File: src/rtl/config_reg_bank.sv
// rtl/config_reg_bank.sv - parametrised configuration register bank with byte lanes, RO mask and sticky lock
//
// Purpose: NUM_REGS x DATA_W configuration registers between the host port and datapath consumers.
// Ports:
//   clk       in   rising-edge clock
//   reset     in   synchronous active-high reset, overrides any access in the same cycle
//   write     in   write request
//   read      in   read request (one-cycle latency)
//   address   in   register address for read and write
//   data_in   in   write data
//   byte_en   in   write byte-lane enables, lane k = data_in[8k+7:8k]
//   data_out  out  registered read data, holds when no read
//   rd_valid  out  pulse: data_out carries the previous cycle's read
//   err       out  pulse: previous cycle's access was rejected
//   locked    out  current sticky lock bit
module config_reg_bank #(
  parameter int                          DATA_W    = 16,
  parameter int                          ADDR_W    = 3,
  parameter int                          NUM_REGS  = 8,
  parameter logic [NUM_REGS*DATA_W-1:0]  RESET_VAL = '0,
  parameter logic [NUM_REGS-1:0]         RO_MASK   = '0,
  parameter int                          LOCK_ADDR = NUM_REGS - 1
) (
  input  logic                  clk,
  input  logic                  reset,
  input  logic                  write,
  input  logic                  read,
  input  logic [ADDR_W-1:0]     address,
  input  logic [DATA_W-1:0]     data_in,
  input  logic [DATA_W/8-1:0]   byte_en,
  output logic [DATA_W-1:0]     data_out,
  output logic                  rd_valid,
  output logic                  err,
  output logic                  locked
);

  localparam int NB = DATA_W / 8;

  logic [DATA_W-1:0] regs_q [NUM_REGS];
  logic [DATA_W-1:0] regs_d [NUM_REGS];
  logic [DATA_W-1:0] data_out_q, data_out_d;
  logic              rd_valid_q, rd_valid_d;
  logic              err_q, err_d;

  logic              addr_hit;
  logic              ro_hit;
  logic              lock_sel;
  logic              wr_ok;
  logic [DATA_W-1:0] rd_word;

  // The lock bit lives in bit 0 of the lock register, so a read of that
  // register reports it and the remaining bits behave as plain storage.
  assign locked = regs_q[LOCK_ADDR][0];

  always_comb begin
    addr_hit = 1'b0;
    ro_hit   = 1'b0;
    rd_word  = '0;
    for (int i = 0; i < NUM_REGS; i++) begin
      if (address == ADDR_W'(i)) begin
        addr_hit = 1'b1;
        ro_hit   = RO_MASK[i];
        rd_word  = regs_q[i];
      end
    end

    lock_sel = (address == ADDR_W'(LOCK_ADDR));
    // The lock register itself stays writable while locked so its other bits remain usable.
    wr_ok    = write && addr_hit && !ro_hit && (!locked || lock_sel);

    for (int i = 0; i < NUM_REGS; i++) begin
      regs_d[i] = regs_q[i];
      if (wr_ok && address == ADDR_W'(i)) begin
        for (int k = 0; k < NB; k++) begin
          if (byte_en[k]) regs_d[i][8*k +: 8] = data_in[8*k +: 8];
        end
      end
    end
    // Sticky: once set, only reset can clear it.
    regs_d[LOCK_ADDR][0] = regs_q[LOCK_ADDR][0]
                         | (wr_ok && lock_sel && byte_en[0] && data_in[0]);

    // rd_word is already zero for out-of-range addresses; reads sample pre-write state.
    data_out_d = read ? rd_word : data_out_q;
    rd_valid_d = read;
    err_d      = (write && !wr_ok) || (read && !addr_hit);
  end

  always_ff @(posedge clk) begin
    if (reset) begin
      for (int i = 0; i < NUM_REGS; i++) begin
        regs_q[i] <= RESET_VAL[i*DATA_W +: DATA_W];
      end
      regs_q[LOCK_ADDR][0] <= 1'b0;
      data_out_q <= '0;
      rd_valid_q <= 1'b0;
      err_q      <= 1'b0;
    end else begin
      for (int i = 0; i < NUM_REGS; i++) begin
        regs_q[i] <= regs_d[i];
      end
      data_out_q <= data_out_d;
      rd_valid_q <= rd_valid_d;
      err_q      <= err_d;
    end
  end

  assign data_out = data_out_q;
  assign rd_valid = rd_valid_q;
  assign err      = err_q;

endmodule
File: config.mk
export PLATFORM = ihp-sg13g2
export DESIGN_NAME = config_reg_bank
export DESIGN_NICKNAME = d
export VERILOG_FILES = /design/src/rtl/config_reg_bank.sv
export SDC_FILE = /design/constraint.sdc
export NUM_CORES = 1
export LEC_CHECK = 0
export BUFFER_PORTS_ARGS = -buffer_cell sg13g2_buf_2
export CAP_MARGIN = 10
export CORE_MARGIN = 20
export CORE_UTILIZATION = 45
export DETAILED_ROUTE_END_ITERATION = 6
export GPL_ROUTABILITY_DRIVEN = 1
export PLACE_DENSITY = 0.66
export SLEW_MARGIN = 30
export SYNTH_ARGS = -nofsm -noshare
export SYNTH_HDL_FRONTEND = slang
export SYNTH_SLANG_ARGS = --single-unit
File: constraint.sdc
create_clock -name clk -period 1.3 [get_ports clk]
set_clock_uncertainty 0.2 [all_clocks]
set_input_delay 0.26 -clock clk [delete_from_list [all_inputs] [get_ports clk]]
set_output_delay 0.26 -clock clk [all_outputs]
set_load 0.05 [all_outputs]
File: ihp-sg13g2_excerpts/config.mk
# Some lines of ihp-sg13g2/config.mk
# A value set with ?= is a default, which the design's own settings replace.
export DONT_USE_CELLS += \
sg13g2_lgcp_1 \
sg13g2_sighold \
sg13g2_slgcp_1 \
sg13g2_dfrbp_2
export MIN_ROUTING_LAYER    ?= Metal2
export MAX_ROUTING_LAYER    ?= Metal5
File: ihp-sg13g2_excerpts/tech.lef
# Some lines of ihp-sg13g2/lef/sg13g2_tech.lef
LAYER Metal1
  TYPE ROUTING ;
  DIRECTION HORIZONTAL ;
  PITCH 0.42 ;
  WIDTH 0.16 ;
END Metal1
LAYER Metal2
  TYPE ROUTING ;
  DIRECTION VERTICAL ;
  PITCH 0.48 ;
  WIDTH 0.20 ;
END Metal2
LAYER Metal3
  TYPE ROUTING ;
  DIRECTION HORIZONTAL ;
  PITCH 0.42 ;
  WIDTH 0.20 ;
END Metal3
LAYER Metal4
  TYPE ROUTING ;
  DIRECTION VERTICAL ;
  PITCH 0.48 ;
  WIDTH 0.20 ;
END Metal4
LAYER Metal5
  TYPE ROUTING ;
  DIRECTION HORIZONTAL ;
  PITCH 0.42 ;
  WIDTH 0.20 ;
END Metal5
# Some lines of ihp-sg13g2/lef/sg13g2_stdcell.lef
SITE CoreSite
  CLASS CORE ;
  SIZE 0.48 BY 3.78 ;
END CoreSite
File: ihp-sg13g2_excerpts/setRC.tcl
# Some lines of ihp-sg13g2/setRC.tcl
# Resistance in kohm and capacitance in pF, per um of wire. Final timing uses extracted values instead.
set_layer_rc -layer Metal2 -resistance 2.53519E-03 -capacitance 1.69121E-04
set_layer_rc -layer Metal3 -resistance 1.54329E-03 -capacitance 1.82832E-04
set_layer_rc -layer Metal4 -resistance 6.31424E-04 -capacitance 1.66454E-04
set_layer_rc -layer Metal5 -resistance 6.84051E-04 -capacitance 8.57431E-05
set_wire_rc -signal -resistance 2.07259E-03 -capacitance 1.73072E-04
set_wire_rc -clock -resistance 2.48603E-03 -capacitance 1.44812E-04
File: ihp-sg13g2_excerpts/cells.lib
/* Parts of the Liberty data used for synthesis and timing (excerpt, values as in the source). It
   holds, for a selection of cell families, the type with the most instances after synthesis of run
   1. It also covers part of the worst setup path after synthesis of run 1. Some of that path's arcs
   have their delay table, in full. The other tables are samples, cut to their first index points.
   Everything else is left out. */
/* ihp-sg13g2/lib/sg13g2_stdcell_typ_1p20V_25C.lib */
library (sg13g2_stdcell_typ_1p20V_25C) {
  delay_model : table_lookup;
  capacitive_load_unit (1,pf);
  leakage_power_unit : "1pW";
  time_unit : "1ns";
  voltage_unit : "1V";
  nom_temperature : 25;
  nom_voltage : 1.2;
  operating_conditions (sg13g2_stdcell_typ_1p20V_25C) {
    process : 1;
    temperature : 25;
    voltage : 1.2;
  }
  power_lut_template (POWER_7x7ds1) {
    variable_1 : input_transition_time;
    variable_2 : total_output_net_capacitance;
  }
  lu_table_template (TIMING_DELAY_7x7ds1) {
    variable_1 : input_net_transition;
    variable_2 : total_output_net_capacitance;
  }
  power_lut_template (passive_POWER_7x1ds1) {
    variable_1 : input_transition_time;
  }
  cell (sg13g2_a21oi_1) {
    area : 9.072;
    cell_leakage_power : 114.477;
    pin (Y) {
      direction : "output";
      function : "!((A1*A2)+B1)";
      max_capacitance : 0.3;
      timing () {
        related_pin : "A2";
        timing_sense : negative_unate;
        timing_type : combinational;
        cell_fall (TIMING_DELAY_7x7ds1) {
          index_1 ("0.0186, 0.0966, 0.174, 0.3294, 0.6408, 1.263, 2.5074");
          index_2 ("0.001, 0.0234, 0.039, 0.0648, 0.108, 0.18, 0.3");
          values ( \
            "0.0437264, 0.138243, 0.202253, 0.307777, 0.484323, 0.777835, 1.26719", \
            "0.0725252, 0.175583, 0.240124, 0.345771, 0.522307, 0.816419, 1.30523", \
            "0.0914559, 0.207923, 0.275062, 0.381905, 0.558629, 0.85247, 1.34211", \
            "0.117786, 0.261257, 0.336195, 0.449849, 0.629933, 0.924408, 1.41415", \
            "0.153592, 0.344823, 0.436272, 0.566693, 0.762833, 1.06775, 1.55973", \
            "0.200996, 0.46861, 0.587389, 0.752247, 0.983912, 1.32493, 1.84301", \
            "0.265774, 0.637842, 0.805929, 1.027, 1.32473, 1.73945, 2.33171" \
          );
        }
      }
    }
    pin (A1) {
      direction : "input";
      capacitance : 0.00301392;
      rise_capacitance : 0.00298592;
      fall_capacitance : 0.00304192;
    }
    pin (A2) {
      direction : "input";
      capacitance : 0.00304949;
      rise_capacitance : 0.00309582;
      fall_capacitance : 0.00300316;
    }
    pin (B1) {
      direction : "input";
      capacitance : 0.00287829;
      rise_capacitance : 0.0029488;
      fall_capacitance : 0.00280779;
    }
  }
  cell (sg13g2_dfrbpq_1) {
    area : 48.9888;
    cell_leakage_power : 510.516;
    pin (Q) {
      direction : "output";
      function : "IQ";
      max_capacitance : 0.3;
    }
    pin (CLK) {
      direction : "input";
      capacitance : 0.00276968;
      rise_capacitance : 0.00296935;
      fall_capacitance : 0.00253673;
      internal_power () {
        rise_power (passive_POWER_7x1ds1) {
          index_1 ("0.0186, 0.0966");
          values ( \
            "0.0110468, 0.0106605" \
          );
        }
      }
    }
    pin (D) {
      direction : "input";
      capacitance : 0.00141962;
      rise_capacitance : 0.00140953;
      fall_capacitance : 0.00142972;
    }
    pin (RESET_B) {
      direction : "input";
      capacitance : 0.00508666;
      rise_capacitance : 0.00509659;
      fall_capacitance : 0.00507838;
    }
    ff (IQ,IQN) {
      clear : "RESET_B'";
      clocked_on : "CLK";
      next_state : "D";
    }
  }
  cell (sg13g2_nand2_1) {
    area : 7.2576;
    cell_leakage_power : 81.2456;
    pin (Y) {
      direction : "output";
      function : "!(A*B)";
      max_capacitance : 0.3;
      internal_power () {
        related_pin : "B";
        rise_power (POWER_7x7ds1) {
          index_1 ("0.0186, 0.0966");
          index_2 ("0.001, 0.0234");
          values ( \
            "0.00191815, 0.00206323", \
            "0.00176814, 0.00192937" \
          );
        }
      }
    }
    pin (A) {
      direction : "input";
      capacitance : 0.00288593;
      rise_capacitance : 0.00292764;
      fall_capacitance : 0.00284422;
    }
    pin (B) {
      direction : "input";
      capacitance : 0.00297812;
      rise_capacitance : 0.00309603;
      fall_capacitance : 0.0028602;
    }
  }
  cell (sg13g2_nand2b_2) {
    area : 14.5152;
    pin (Y) {
      direction : "output";
      function : "!(!A_N*B)";
      max_capacitance : 0.6;
      timing () {
        related_pin : "B";
        timing_sense : negative_unate;
        timing_type : combinational;
        cell_fall (TIMING_DELAY_7x7ds1) {
          index_1 ("0.0186, 0.0966, 0.174, 0.3294, 0.6408, 1.263, 2.5074");
          index_2 ("0.001, 0.0468, 0.078, 0.1296, 0.216, 0.36, 0.6");
          values ( \
            "0.0274965, 0.129096, 0.195818, 0.305778, 0.489816, 0.795967, 1.30659", \
            "0.0485484, 0.170376, 0.237851, 0.348011, 0.532262, 0.838785, 1.34963", \
            "0.0602434, 0.206255, 0.277839, 0.389677, 0.573805, 0.880281, 1.39175", \
            "0.0761152, 0.262702, 0.346226, 0.467526, 0.655995, 0.963397, 1.47363", \
            "0.099079, 0.347005, 0.453088, 0.598841, 0.810331, 1.13004, 1.64208", \
            "0.131598, 0.468002, 0.607383, 0.796731, 1.05601, 1.42521, 1.97253", \
            "0.178514, 0.631787, 0.824381, 1.07649, 1.41881, 1.88333, 2.53376" \
          );
        }
      }
    }
    pin (A_N) {
      direction : "input";
      capacitance : 0.00219968;
      rise_capacitance : 0.00223209;
      fall_capacitance : 0.00216728;
    }
    pin (B) {
      direction : "input";
      capacitance : 0.00561566;
      rise_capacitance : 0.00570838;
      fall_capacitance : 0.00552294;
    }
  }
  cell (sg13g2_nor2b_2) {
    area : 12.7008;
    pin (Y) {
      direction : "output";
      function : "!(A+!B_N)";
      max_capacitance : 0.6;
      timing () {
        related_pin : "A";
        timing_sense : negative_unate;
        timing_type : combinational;
        cell_rise (TIMING_DELAY_7x7ds1) {
          index_1 ("0.0186, 0.0966, 0.174, 0.3294, 0.6408, 1.263, 2.5074");
          index_2 ("0.001, 0.0468, 0.078, 0.1296, 0.216, 0.36, 0.6");
          values ( \
            "0.0307219, 0.166918, 0.257092, 0.405377, 0.653767, 1.06762, 1.75655", \
            "0.0513053, 0.202243, 0.292557, 0.441398, 0.690123, 1.10406, 1.79484", \
            "0.0617032, 0.235822, 0.327424, 0.476224, 0.724669, 1.13937, 1.82792", \
            "0.0761514, 0.293664, 0.394833, 0.548381, 0.797729, 1.21153, 1.90119", \
            "0.0947806, 0.380969, 0.505954, 0.681406, 0.944173, 1.36145, 2.05083", \
            "0.118572, 0.500238, 0.662401, 0.883606, 1.19224, 1.64553, 2.34493", \
            "0.148311, 0.654464, 0.874507, 1.16672, 1.56439, 2.11179, 2.89584" \
          );
        }
      }
    }
    pin (A) {
      direction : "input";
      capacitance : 0.00567165;
      rise_capacitance : 0.00582798;
      fall_capacitance : 0.00551533;
    }
    pin (B_N) {
      direction : "input";
      capacitance : 0.00268047;
      rise_capacitance : 0.00272502;
      fall_capacitance : 0.00263592;
    }
  }
  cell (sg13g2_o21ai_1) {
    area : 9.072;
    cell_leakage_power : 126.64;
    pin (Y) {
      direction : "output";
      function : "!((A1+A2)*B1)";
      max_capacitance : 0.3;
    }
    pin (A1) {
      direction : "input";
      capacitance : 0.00337155;
      rise_capacitance : 0.00346418;
      fall_capacitance : 0.00327892;
    }
    pin (A2) {
      direction : "input";
      capacitance : 0.0033406;
      rise_capacitance : 0.00352754;
      fall_capacitance : 0.00315366;
    }
    pin (B1) {
      direction : "input";
      capacitance : 0.00320963;
      rise_capacitance : 0.00329962;
      fall_capacitance : 0.00311964;
    }
  }
}
The excerpt's cells in the synthesized netlist of run 1
Cells by type: nand2_1 (count 209, area of all instances 1516.8 um^2); a21oi_1 (count 150, area of all instances 1360.8 um^2); dfrbpq_1 (count 146, area of all instances 7152.4 um^2); o21ai_1 (count 41, area of all instances 372.0 um^2); nand2b_2 (count 2, area of all instances 29.0 um^2); nor2b_2 (count 1, area of all instances 12.7 um^2); other types (22) (count 256, area of all instances 2998.3 um^2); total (count 805, area of all instances 13442.0 um^2).

Cell delays on the worst setup path before layout of run 1
Ideal clock, no wire load.

Kind: reg2reg. Clock arrival at the launching flip-flop: 0.0000 ns.

Arcs: dfrbpq_1 (pins CLK->Q, transitions rise->fall, input slew 0.0000 ns, load capacitance 0.0584 pF, cell delay 0.2777 ns); buf_8 (pins A->X, transitions fall->fall, input slew 0.1830 ns, load capacitance 0.0252 pF, cell delay 0.1360 ns); nor2b_2 (pins A->Y, transitions fall->rise, input slew 0.0316 ns, load capacitance 0.0114 pF, cell delay 0.0657 ns); nand2b_2 (pins B->Y, transitions rise->fall, input slew 0.0665 ns, load capacitance 0.0138 pF, cell delay 0.0724 ns); buf_8 (pins A->X, transitions fall->fall, input slew 0.0608 ns, load capacitance 0.0361 pF, cell delay 0.0956 ns); nor3_2 (pins C->Y, transitions fall->rise, input slew 0.0303 ns, load capacitance 0.0223 pF, cell delay 0.1468 ns); buf_8 (pins A->X, transitions rise->rise, input slew 0.1740 ns, load capacitance 0.0350 pF, cell delay 0.1322 ns); nand2b_1 (pins A_N->Y, transitions rise->rise, input slew 0.0377 ns, load capacitance 0.0031 pF, cell delay 0.0664 ns); a21oi_1 (pins A2->Y, transitions rise->fall, input slew 0.0290 ns, load capacitance 0.0014 pF, cell delay 0.0494 ns).

Data arrival time: 1.0421 ns. Data required time: 0.9740 ns. Setup slack: -0.0681 ns.

==> impl_results.md, run 1 <==
* Post-synth design cell area at 13400 sq um
* DRT Wirelength at 30900 um
* Total gr overflow at 0
* Critical path class: register to output pin
* Clock insertion delay at the later pin of the skew report at 0.37 ns
* IR Drop Worst-Case VDD at 54.5 mV
* Remaining number of nets flagged by the antenna check after routing at 0
* Worst slack at placement at -0.240 ns
* CTS Buf Count at 49
* Endpoints failing setup at 0
* TritonCTS clock tree: done
* Per-instance average area after synthesis at 16.7 sq um
* H-tree level count at 5
* Cell Rows at 45
* Cell accounting for the most synthesized area: sg13g2_dfrbpq_1
* Pin count of the biggest net entering global routing at 17
* Die Footprint at 45300 sq um
* Fraction of synthesized cell area taken by the top area cell type at 53.2%
* Worst setup EP type: output pin
* Die boundary height at 213 um
* Most frequent standard cell in the layout excluding fill and tap cells: sg13g2_nand2_1
* Post-layout net count at 1162
* Number of max-fanout violations in the final report at 1
* Tmin final at 1.23 ns
* Final estimated routing congestion in global placement at 0.501
* Total number of clock tree sinks at 146
* Internal cell power at 10.1 mW
* Total via count after detailed routing at 6612
* Initial core utilization at 45.9%
* Synth warnings at 1
* Unrepaired setup endpoints after global routing: true
* Switching share of total power at 17.1%
* Number of maximum-capacitance violations at 0
* Number of buffers between clock root and the deepest sink at 3
* All-Layer GR Usage at 9.34%
* Placed instance area at 15800 sq um
* Final hold slack at 0.0917 ns
* Via count normalized by instance count at 5.75
* 1st-pass router iterations at 5
* I/O Buffers at 43
* Max-slew violations at 0
* Tap Count at 0
* Io pins at 44
* Number of synthesized register bits at 146
* Top cells by area in the synthesized netlist: sg13g2_dfrbpq_1, sg13g2_nand2_1, sg13g2_a21oi_1
* Area grow syn2layout at 31.9%
* Commonest cells after routing, fill and taps aside: sg13g2_nand2_1, sg13g2_a21oi_1, sg13g2_tiehi
* Core ar. at 29300 sq um
* Count of unique library cells instantiated by Yosys at 28
* Worst path required time at 0.84 ns
* Violated checks: max-fanout violations
* Upper clock frequency limit at 0.810 GHz
* Ant diodes at 0
* Final WS setup at 0.0651 ns
* Power consumption at 12.2 mW
* Max transition margin at 90.0%
* Worst-Margin Slew at 0.251 ns
* P_sw at 2.10 mW
* Clock-pin slew of the registers on the worst-case setup and hold paths at 0.03 ns
* Result of the run: finished with violations
* Post-route cell area at 17700 sq um
* Share of the clock period used by the worst path after layout at 95.0%
* Register area share after synthesis at 53.2%
* Number of global-route vias before repair at 6899
* Worst path arrival time at 0.77 ns
* Largest driver fanout on the critical path at 4
* PD cells at 690 nW/um^2
* HPWL after detailed placement at 23000 um
* Residual DRC count at 0
* Iteration-0 DRC count of the detailed router at 362
* Seq pwr share at 50.7%
* Worst hold-check path type: input pin to register
* Leak at 837 nW
* Wire length of the first global-routing pass at 47800 um
* Startpoint Class: register
* Fraction of power consumed by combinational cells at 5.8%
* Clock root buffer master: sg13g2_buf_8
* Post-layout utilization of the core at 60.5%
* Cell count after synthesis at 805
* Final hold violation count at 0
* Die width at 213 um
* Mean routed wirelength per cell at 26.9 um
* Antenna violations before repair at 0
* Proportion of layout cells with a drive suffix above 1 at 17.8%
* Clock network fraction of design power at 43.5%
==> cells by family after synthesis <==
logic type | after synthesis | share of synthesized area (%)
muxes | 24 | 3.83
buffers and inverters | 79 | 6.68
other | 1 | 0.0540
and+or+nand+nor | 318 | 19.0
DFF | 146 | 53.2
AOI/OAI and AO/OA | 237 | 17.2
==> cell type report <==
type                            instances  area [sq um]
Sequential cell                       146          7150
Fill cell                            1554         11600
Inverter                                5          29.0
Multi-Input combinational cell        579          5390
Tie cell                              146          1060
Clock inverter                         14          76.2
Clock buffer                           49          1500
Timing Repair Buffer                  210          2520
==> power by group through the flow <==
| stage | Combinational [mW] | Sequential (mW) | Clock [mW] |
|---|---|---|---|
| after floorplan | 0.353 | 6.30 | 0 |
| after global placement | 0.653 | 6.26 | 0 |
| after detailed placement | 0.658 | 6.26 | 0 |
| after CTS | 0.700 | 6.21 | 5.35 |
| after global routing | 0.772 | 6.21 | 5.58 |
| final | 0.709 | 6.21 | 5.32 |
==> sequential cells by signal (all words and copies together), names as in the netlist <==
name / flops
regs_q: 128
err: 1
rd_valid: 1
data_out: 16
==> metal layers <==
layer	routed length, um	part of all wire, %	global-route usage [%]	vias to the layer above
Metal3	15500	50	16.7	164
Metal1	-	-	-	3403
Metal5	50	0.16	0	-
Metal2	14500	47	21.0	3043
Metal4	919	3.0	0.0395	2
==> Yosys cell counts <==
master	n
sg13g2_nand2_1	209
sg13g2_buf_1	31
sg13g2_buf_4	12
sg13g2_mux2_1	20
sg13g2_and4_1	1
sg13g2_nor3_1	4
sg13g2_nand2_2	12
sg13g2_o21ai_1	41
sg13g2_a21oi_2	1
sg13g2_nand2b_1	35
sg13g2_dfrbpq_1	146
sg13g2_nand2b_2	2
sg13g2_nor2_1	21
sg13g2_a21o_1	1
sg13g2_a22oi_1	23
sg13g2_nor2b_2	1
sg13g2_buf_2	18
sg13g2_buf_8	13
sg13g2_mux4_1	4
sg13g2_nor3_2	5
sg13g2_a21oi_1	150
sg13g2_tiehi	1
sg13g2_nor2_2	5
sg13g2_inv_1	4
sg13g2_a221oi_1	21
sg13g2_inv_2	1
sg13g2_and2_1	16
sg13g2_nor2b_1	7
==> critical path, stage by stage, from the launching register on <==
cell	delay (ns)
sg13g2_dfrbpq_2	0.22
sg13g2_buf_8	0.10
sg13g2_buf_8	0.08
==> timing repair <==
item                                    4_1_cts  5_1_grt
setup buffers                                 3        1
resized for setup                             6        2
endpoints found under the setup margin        7       13
hold buffers                                 19        0
pin swaps                                     1        2
hold endpoints to repair                    135        0
==> per-stage QoR <==
step	TNS, ns	std cells
after global routing	-0.00174	1149
after detailed placement	-17.64	1063
after CTS	0	1148
after floorplan	0	950
after global placement	-15.01	1063
final	0	1149
==> final timing paths <==
path,from,endpoint,slack [ns],depth (start not counted)
max,regs_q[1][48],locked,0.07,2
min,byte_en[0],regs_q[1][52],0.09,6
max reg2reg,regs_q[1][48],regs_q[0][12],0.08,7
min reg2reg,regs_q[0][17],regs_q[0][17],0.09,2
No activity file was read; power rests on OpenSTA's default activity.
==> inputs of run 2 (changes only) <==
Clock period 1.3 ns to 1 ns, I/O delays scaled along.
==> impl_results.md, run 2 (same netlist as run 1, synthesis figures left out) <==
* IR Drop Worst-Case VDD at 17.2 mV (was 54.5 mV)
* Cell Rows at 45 (unchanged)
* Final hold violation count at 0 (unchanged)
* Critical path class: register to register (was register to output pin)
* Internal cell power at 13.4 mW (was 10.1 mW)
* TritonCTS clock tree: done (unchanged)
* Area grow syn2layout at 44.6% (was 31.9%)
* Ant diodes at 0 (unchanged)
* Total gr overflow at 0 (unchanged)
* Post-layout utilization of the core at 66.3% (was 60.5%)
* Worst setup EP type: register (was output pin)
* Max-slew violations at 0 (unchanged)
* Residual DRC count at 0 (unchanged)
* Number of maximum-capacitance violations at 0 (unchanged)
* Number of buffers between clock root and the deepest sink at 3 (unchanged)
* H-tree level count at 5 (unchanged)
* Largest driver fanout on the critical path at 6 (was 4)
* Remaining number of nets flagged by the antenna check after routing at 0 (unchanged)
* Commonest cells after routing, fill and taps aside: sg13g2_tiehi, sg13g2_nand2_2, sg13g2_dfrbpq_1 (was sg13g2_nand2_1, sg13g2_a21oi_1, sg13g2_tiehi)
* All-Layer GR Usage at 9.29% (was 9.34%)
* P_sw at 2.79 mW (was 2.10 mW)
* Fill cell instance count of the final layout at 1410 (was 1554)
* Switching share of total power at 17.3% (was 17.1%)
* I/O Buffers at 43 (unchanged)
* Final WS setup at -0.187 ns (was 0.0651 ns)
* Result of the run: finished with violations (unchanged)
* Tap Count at 0 (unchanged)
* Number of global-route vias before repair at 6875 (was 6899)
* Startpoint Class: register (unchanged)
* PD cells at 830 nW/um^2 (was 690 nW/um^2)
* Power consumption at 16.1 mW (was 12.2 mW)
* Leak at 775 nW (was 837 nW)
* Post-layout net count at 1198 (was 1162)
* Io pins at 44 (unchanged)
* Final estimated routing congestion in global placement at 0.494 (was 0.501)
* Violated checks: max-fanout violations, negative setup slack (was max-fanout violations)
* Sequential cell area in the final layout at 7210 sq um (was 7150 sq um)
* Die width at 213 um (unchanged)
* 1st-pass router iterations at 4 (was 5)
* Seq pwr share at 50.2% (was 50.7%)
* Post-route cell area at 19400 sq um (was 17700 sq um)
* Worst path required time at 1.05 ns (was 0.84 ns)
* Die boundary height at 213 um (unchanged)
* Wire length of the first global-routing pass at 47500 um (was 47800 um)
* Largest register by flop count: regs_q (unchanged)
* Tmin final at 1.19 ns
* Total number of clock tree sinks at 146 (unchanged)
* Worst hold-check path type: input pin to register (unchanged)
* DRT Wirelength at 31500 um (was 30900 um)
* Core ar. at 29300 sq um (unchanged)
* Via count normalized by instance count at 5.56 (was 5.75)
* CTS Buf Count at 49 (unchanged)
* Endpoints failing setup at 139 (was 0)
* Max reg flops at 128 (unchanged)
* Antenna violations before repair at 0 (unchanged)
* Number of max-fanout violations in the final report at 1 (unchanged)
* Clock root buffer master: sg13g2_buf_8 (unchanged)
* Clock insertion delay at the later pin of the skew report at 0.37 ns (about the same)
* Most frequent standard cell in the layout excluding fill and tap cells: sg13g2_tiehi (was sg13g2_nand2_1)
* Clock-pin slew of the registers on the worst-case setup and hold paths at 0.03 ns (about the same)
* First element of the critical path: regs_q[1][48] (unchanged)
* Unrepaired setup endpoints after global routing: true (unchanged)
* Clock network fraction of design power at 42.8% (was 43.5%)
* Final total negative setup slack at -18.05 ns (was 0 ns)
* Startpoint of the worst-slack reg-to-reg timing path: regs_q[1][48] (unchanged)
* Final hold slack at 0.0408 ns (was 0.0917 ns)
* Mean routed wirelength per cell at 26.6 um (was 26.9 um)
* Total via count after detailed routing at 6588 (was 6612)
* Count of cells along the worst register-to-register path at 6 (was 7)
* Max transition margin at 92.4% (was 90.0%)
* End point of the critical path: regs_q[1][15] (was locked)
* Fraction of power consumed by combinational cells at 7.0% (was 5.8%)
* Pin count of the biggest net entering global routing at 17 (unchanged)
* Initial core utilization at 45.9% (unchanged)
* Proportion of layout cells with a drive suffix above 1 at 35.4% (was 17.8%)
* Reg-to-Reg End: regs_q[1][15] (was regs_q[0][12])
* Worst-Margin Slew at 0.191 ns (was 0.251 ns)
* Die Footprint at 45300 sq um (unchanged)
* Share of the clock period used by the worst path after layout at 119%
* Upper clock frequency limit at 0.842 GHz
* HPWL after detailed placement at 23000 um (about the same)
* Area of the multi-input gates at 6030 sq um (was 5390 sq um)
* Placed instance area at 16300 sq um (was 15800 sq um)
* Worst reg2reg setup slack at -0.19 ns (was 0.08 ns)
* Worst path arrival time at 1.24 ns (was 0.77 ns)
* Iteration-0 DRC count of the detailed router at 284 (was 362)
==> run 2: worst min-delay path by stage <==
| stage | start | cells past startpoint | to |
|---|---|---|---|
| 6_report | address[1] | 4 | data_out[7] |
| 5_1_grt | address[1] | 4 | data_out[7] |
| 4_1_cts | address[1] | 4 | data_out[7] |
| 3_5_place_dp | regs_q[0][22] | 2 | regs_q[0][22] |
| 3_3_place_gp | regs_q[0][36] | 2 | regs_q[0][36] |
| 2_1_floorplan | regs_q[0][40] | 2 | regs_q[0][40] |
==> run 2: critical path: stages (launching register included) <==
cell             delay, ns
sg13g2_dfrbpq_2       0.20
sg13g2_nor2b_2        0.08
sg13g2_nand2b_2       0.11
sg13g2_nor3_2         0.17
sg13g2_buf_4          0.16
sg13g2_nand2b_1       0.09
sg13g2_a21oi_2        0.06
==> run 2: power by group through the flow <==
stage / Sequential (mW) / Combinational (mW) / Clock, mW
global route: 8.10 / 1.21 / 7.22
floorplan: 8.19 / 0.564 / 0
global placement: 8.14 / 0.914 / 0
finish: 8.10 / 1.13 / 6.91
CTS: 8.09 / 1.06 / 6.93
detailed placement: 8.14 / 0.920 / 0
==> run 2: through the flow <==
step / std cells / worst slack, ns
after floorplan: 950 / -0.296
after global placement: 1067 / -0.415
after detailed placement: 1067 / -0.418
after CTS: 1168 / -0.220
after global routing: 1185 / -0.272
final: 1185 / -0.187
==> run 2: layout make-up <==
class,instances,area share [%]
Sequential cell,146,37.1
Multi-Input combinational cell,579,31.0
Timing Repair Buffer,246,18.2
Clock buffer,49,7.74
Tie cell,146,5.45
Clock inverter,14,0.392
Inverter,5,0.177
==> run 2: repair_timing <==
item                                   4_1_cts  5_1_grt
hold buffers                                19        1
setup endpoints to repair                  136      146
setup buffers                               20       22
endpoints found under the hold margin      143       10
gates resized for setup                    102       81
pin swaps                                   33       51
==> run 2: per-layer routing <==
layer | GRT usage, % | share of wire, % | vias up | wire, um
Metal4 | 0.0395 | 2.0 | 2 | 645
Metal2 | 21.0 | 50 | 2995 | 15600
Metal1 | - | - | 3474 | -
Metal3 | 16.5 | 48 | 117 | 15200
Metal5 | 0 | 0.057 | - | 18
==> inputs of run 3 (changes only) <==
Settings changed: RECOVER_POWER from default to 25.
==> impl_results.md, run 3 (same netlist as run 1, synthesis figures left out) <==
* Post-layout utilization of the core at 66.3% (about the same)
* Worst path required time at 1.05 ns (about the same)
* Upper clock frequency limit at 0.844 GHz (was 0.842 GHz)
* IR Drop Worst-Case VDD at 17.1 mV (was 17.2 mV)
* TritonCTS clock tree: done (unchanged)
* Via count normalized by instance count at 5.56 (about the same)
* Proportion of layout cells with a drive suffix above 1 at 35.3% (was 35.4%)
* Antenna violations before repair at 0 (unchanged)
* Number of global-route vias before repair at 6875 (unchanged)
* Number of maximum-capacitance violations at 0 (unchanged)
* Result of the run: finished with violations (unchanged)
* Final total negative setup slack at -17.86 ns (was -18.05 ns)
* Core ar. at 29300 sq um (unchanged)
* Worst-Margin Slew at 0.213 ns (was 0.191 ns)
* Endpoints failing setup at 141 (was 139)
* Ant diodes at 0 (unchanged)
* Remaining number of nets flagged by the antenna check after routing at 0 (unchanged)
* Final WS setup at -0.185 ns (was -0.187 ns)
* Initial core utilization at 45.9% (unchanged)
* Tmin final at 1.19 ns (about the same)
* Max transition margin at 91.5% (was 92.4%)
* DRT Wirelength at 31500 um (about the same)
* Final hold violation count at 0 (unchanged)
* PD cells at 831 nW/um^2 (was 830 nW/um^2)
* Final estimated routing congestion in global placement at 0.494 (unchanged)
* CTS Buf Count at 49 (unchanged)
* Max reg flops at 128 (unchanged)
* Io pins at 44 (unchanged)
* Clock-pin slew of the registers on the worst-case setup and hold paths at 0.03 ns (about the same)
* All-Layer GR Usage at 9.29% (unchanged)
* Iteration-0 DRC count of the detailed router at 284 (unchanged)
* Die boundary height at 213 um (unchanged)
* Largest register by flop count: regs_q (unchanged)
* Critical path class: register to register (unchanged)
* Number of buffers between clock root and the deepest sink at 3 (unchanged)
* Area grow syn2layout at 44.5% (was 44.6%)
* Pin count of the biggest net entering global routing at 17 (unchanged)
* Share of the clock period used by the worst path after layout at 119% (about the same)
* Wire length of the first global-routing pass at 47500 um (unchanged)
* Die width at 213 um (unchanged)
* Worst path arrival time at 1.24 ns (about the same)
* HPWL after detailed placement at 23000 um (unchanged)
* Die Footprint at 45300 sq um (unchanged)
* Total via count after detailed routing at 6587 (was 6588)
* Cell Rows at 45 (unchanged)
* Fill cell instance count of the final layout at 1412 (was 1410)
* Startpoint Class: register (unchanged)
* Total number of clock tree sinks at 146 (unchanged)
* Tap Count at 0 (unchanged)
* Worst hold-check path type: input pin to register (unchanged)
* I/O Buffers at 43 (unchanged)
* Largest driver fanout on the critical path at 8 (was 6)
* Residual DRC count at 0 (unchanged)
* H-tree level count at 5 (unchanged)
* Unrepaired setup endpoints after global routing: true (unchanged)
* Max-slew violations at 0 (unchanged)
* Post-layout net count at 1198 (unchanged)
* Power consumption at 16.1 mW (about the same)
* Number of max-fanout violations in the final report at 1 (unchanged)
* Violated checks: max-fanout violations, negative setup slack (unchanged)
* Mean routed wirelength per cell at 26.6 um (about the same)
* Most frequent standard cell in the layout excluding fill and tap cells: sg13g2_tiehi (unchanged)
* Total gr overflow at 0 (unchanged)
* Commonest cells after routing, fill and taps aside: sg13g2_tiehi, sg13g2_nand2_2, sg13g2_dfrbpq_1 (unchanged)
* Leak at 775 nW (about the same)
* Clock insertion delay at the later pin of the skew report at 0.37 ns (about the same)
* Clock root buffer master: sg13g2_buf_8 (unchanged)
* 1st-pass router iterations at 4 (unchanged)
* Worst setup EP type: register (unchanged)
## run 3: path summary, 6_finish.rpt
path | endpoint | from | slack [ns] | cells after the start
max | regs_q[1][2] | regs_q[1][48] | -0.19 | 7
min | data_out[7] | address[1] | 0.04 | 4
max reg2reg | regs_q[1][2] | regs_q[1][48] | -0.19 | 7
min reg2reg | regs_q[0][21] | regs_q[0][21] | 0.09 | 2
## run 3: layout make-up
| class | instances | area, sq um | area share (%) |
|---|---|---|---|
| sequential | 146 | 7210 | 37.1 |
| multi-input combinational | 579 | 6030 | 31.0 |
| timing repair buffer | 246 | 3510 | 18.1 |
| clock buffer | 49 | 1500 | 7.74 |
| tie | 146 | 1060 | 5.46 |
| clock inverter | 14 | 76.2 | 0.392 |
| inverter | 5 | 34.5 | 0.178 |
## run 3: worst max-delay path, stage by stage (launching register included)
cell	delay (ns)
sg13g2_dfrbpq_2	0.20
sg13g2_nor2b_2	0.08
sg13g2_nand2b_2	0.12
sg13g2_nor3_2	0.11
sg13g2_buf_2	0.13
sg13g2_buf_8	0.09
sg13g2_nand2b_1	0.08
sg13g2_a21oi_2	0.05
## run 3: through the flow
| stage | hold WS (ns) | instances | setup slack (ns) | instance area [sq um] |
|---|---|---|---|---|
| finish | 0.0399 | 1185 | -0.185 | 19400 |
| global route | 0.0287 | 1185 | -0.272 | 19400 |
| CTS | 0.0494 | 1168 | -0.220 | 18900 |
| detailed placement | 0.0851 | 1067 | -0.418 | 16300 |
| global placement | 0.0821 | 1067 | -0.415 | 16300 |
| floorplan | 0.0764 | 950 | -0.296 | 15300 |
## run 3: what timing repair did
action                                 in CTS  in global routing
hold buffers                               19                  1
pin swaps                                  33                 51
endpoints found under the hold margin     143                 10
resized for setup                         102                 81
setup endpoints to repair                 136                146
setup buffers                              20                 22
## run 3: metal layers
metal / wire [um] / GRT usage (%) / part of all wire (%)
Metal5: 0 / 0 / 0
Metal4: 559 / 0.0395 / 1.8
Metal3: 15200 / 16.5 / 48
Metal2: 15700 / 21.0 / 50
## run 3: power by group
group | switching, mW | internal, mW
Sequential | 0.0444 | 8.06
Clock | 2.13 | 4.78
Combinational | 0.617 | 0.511
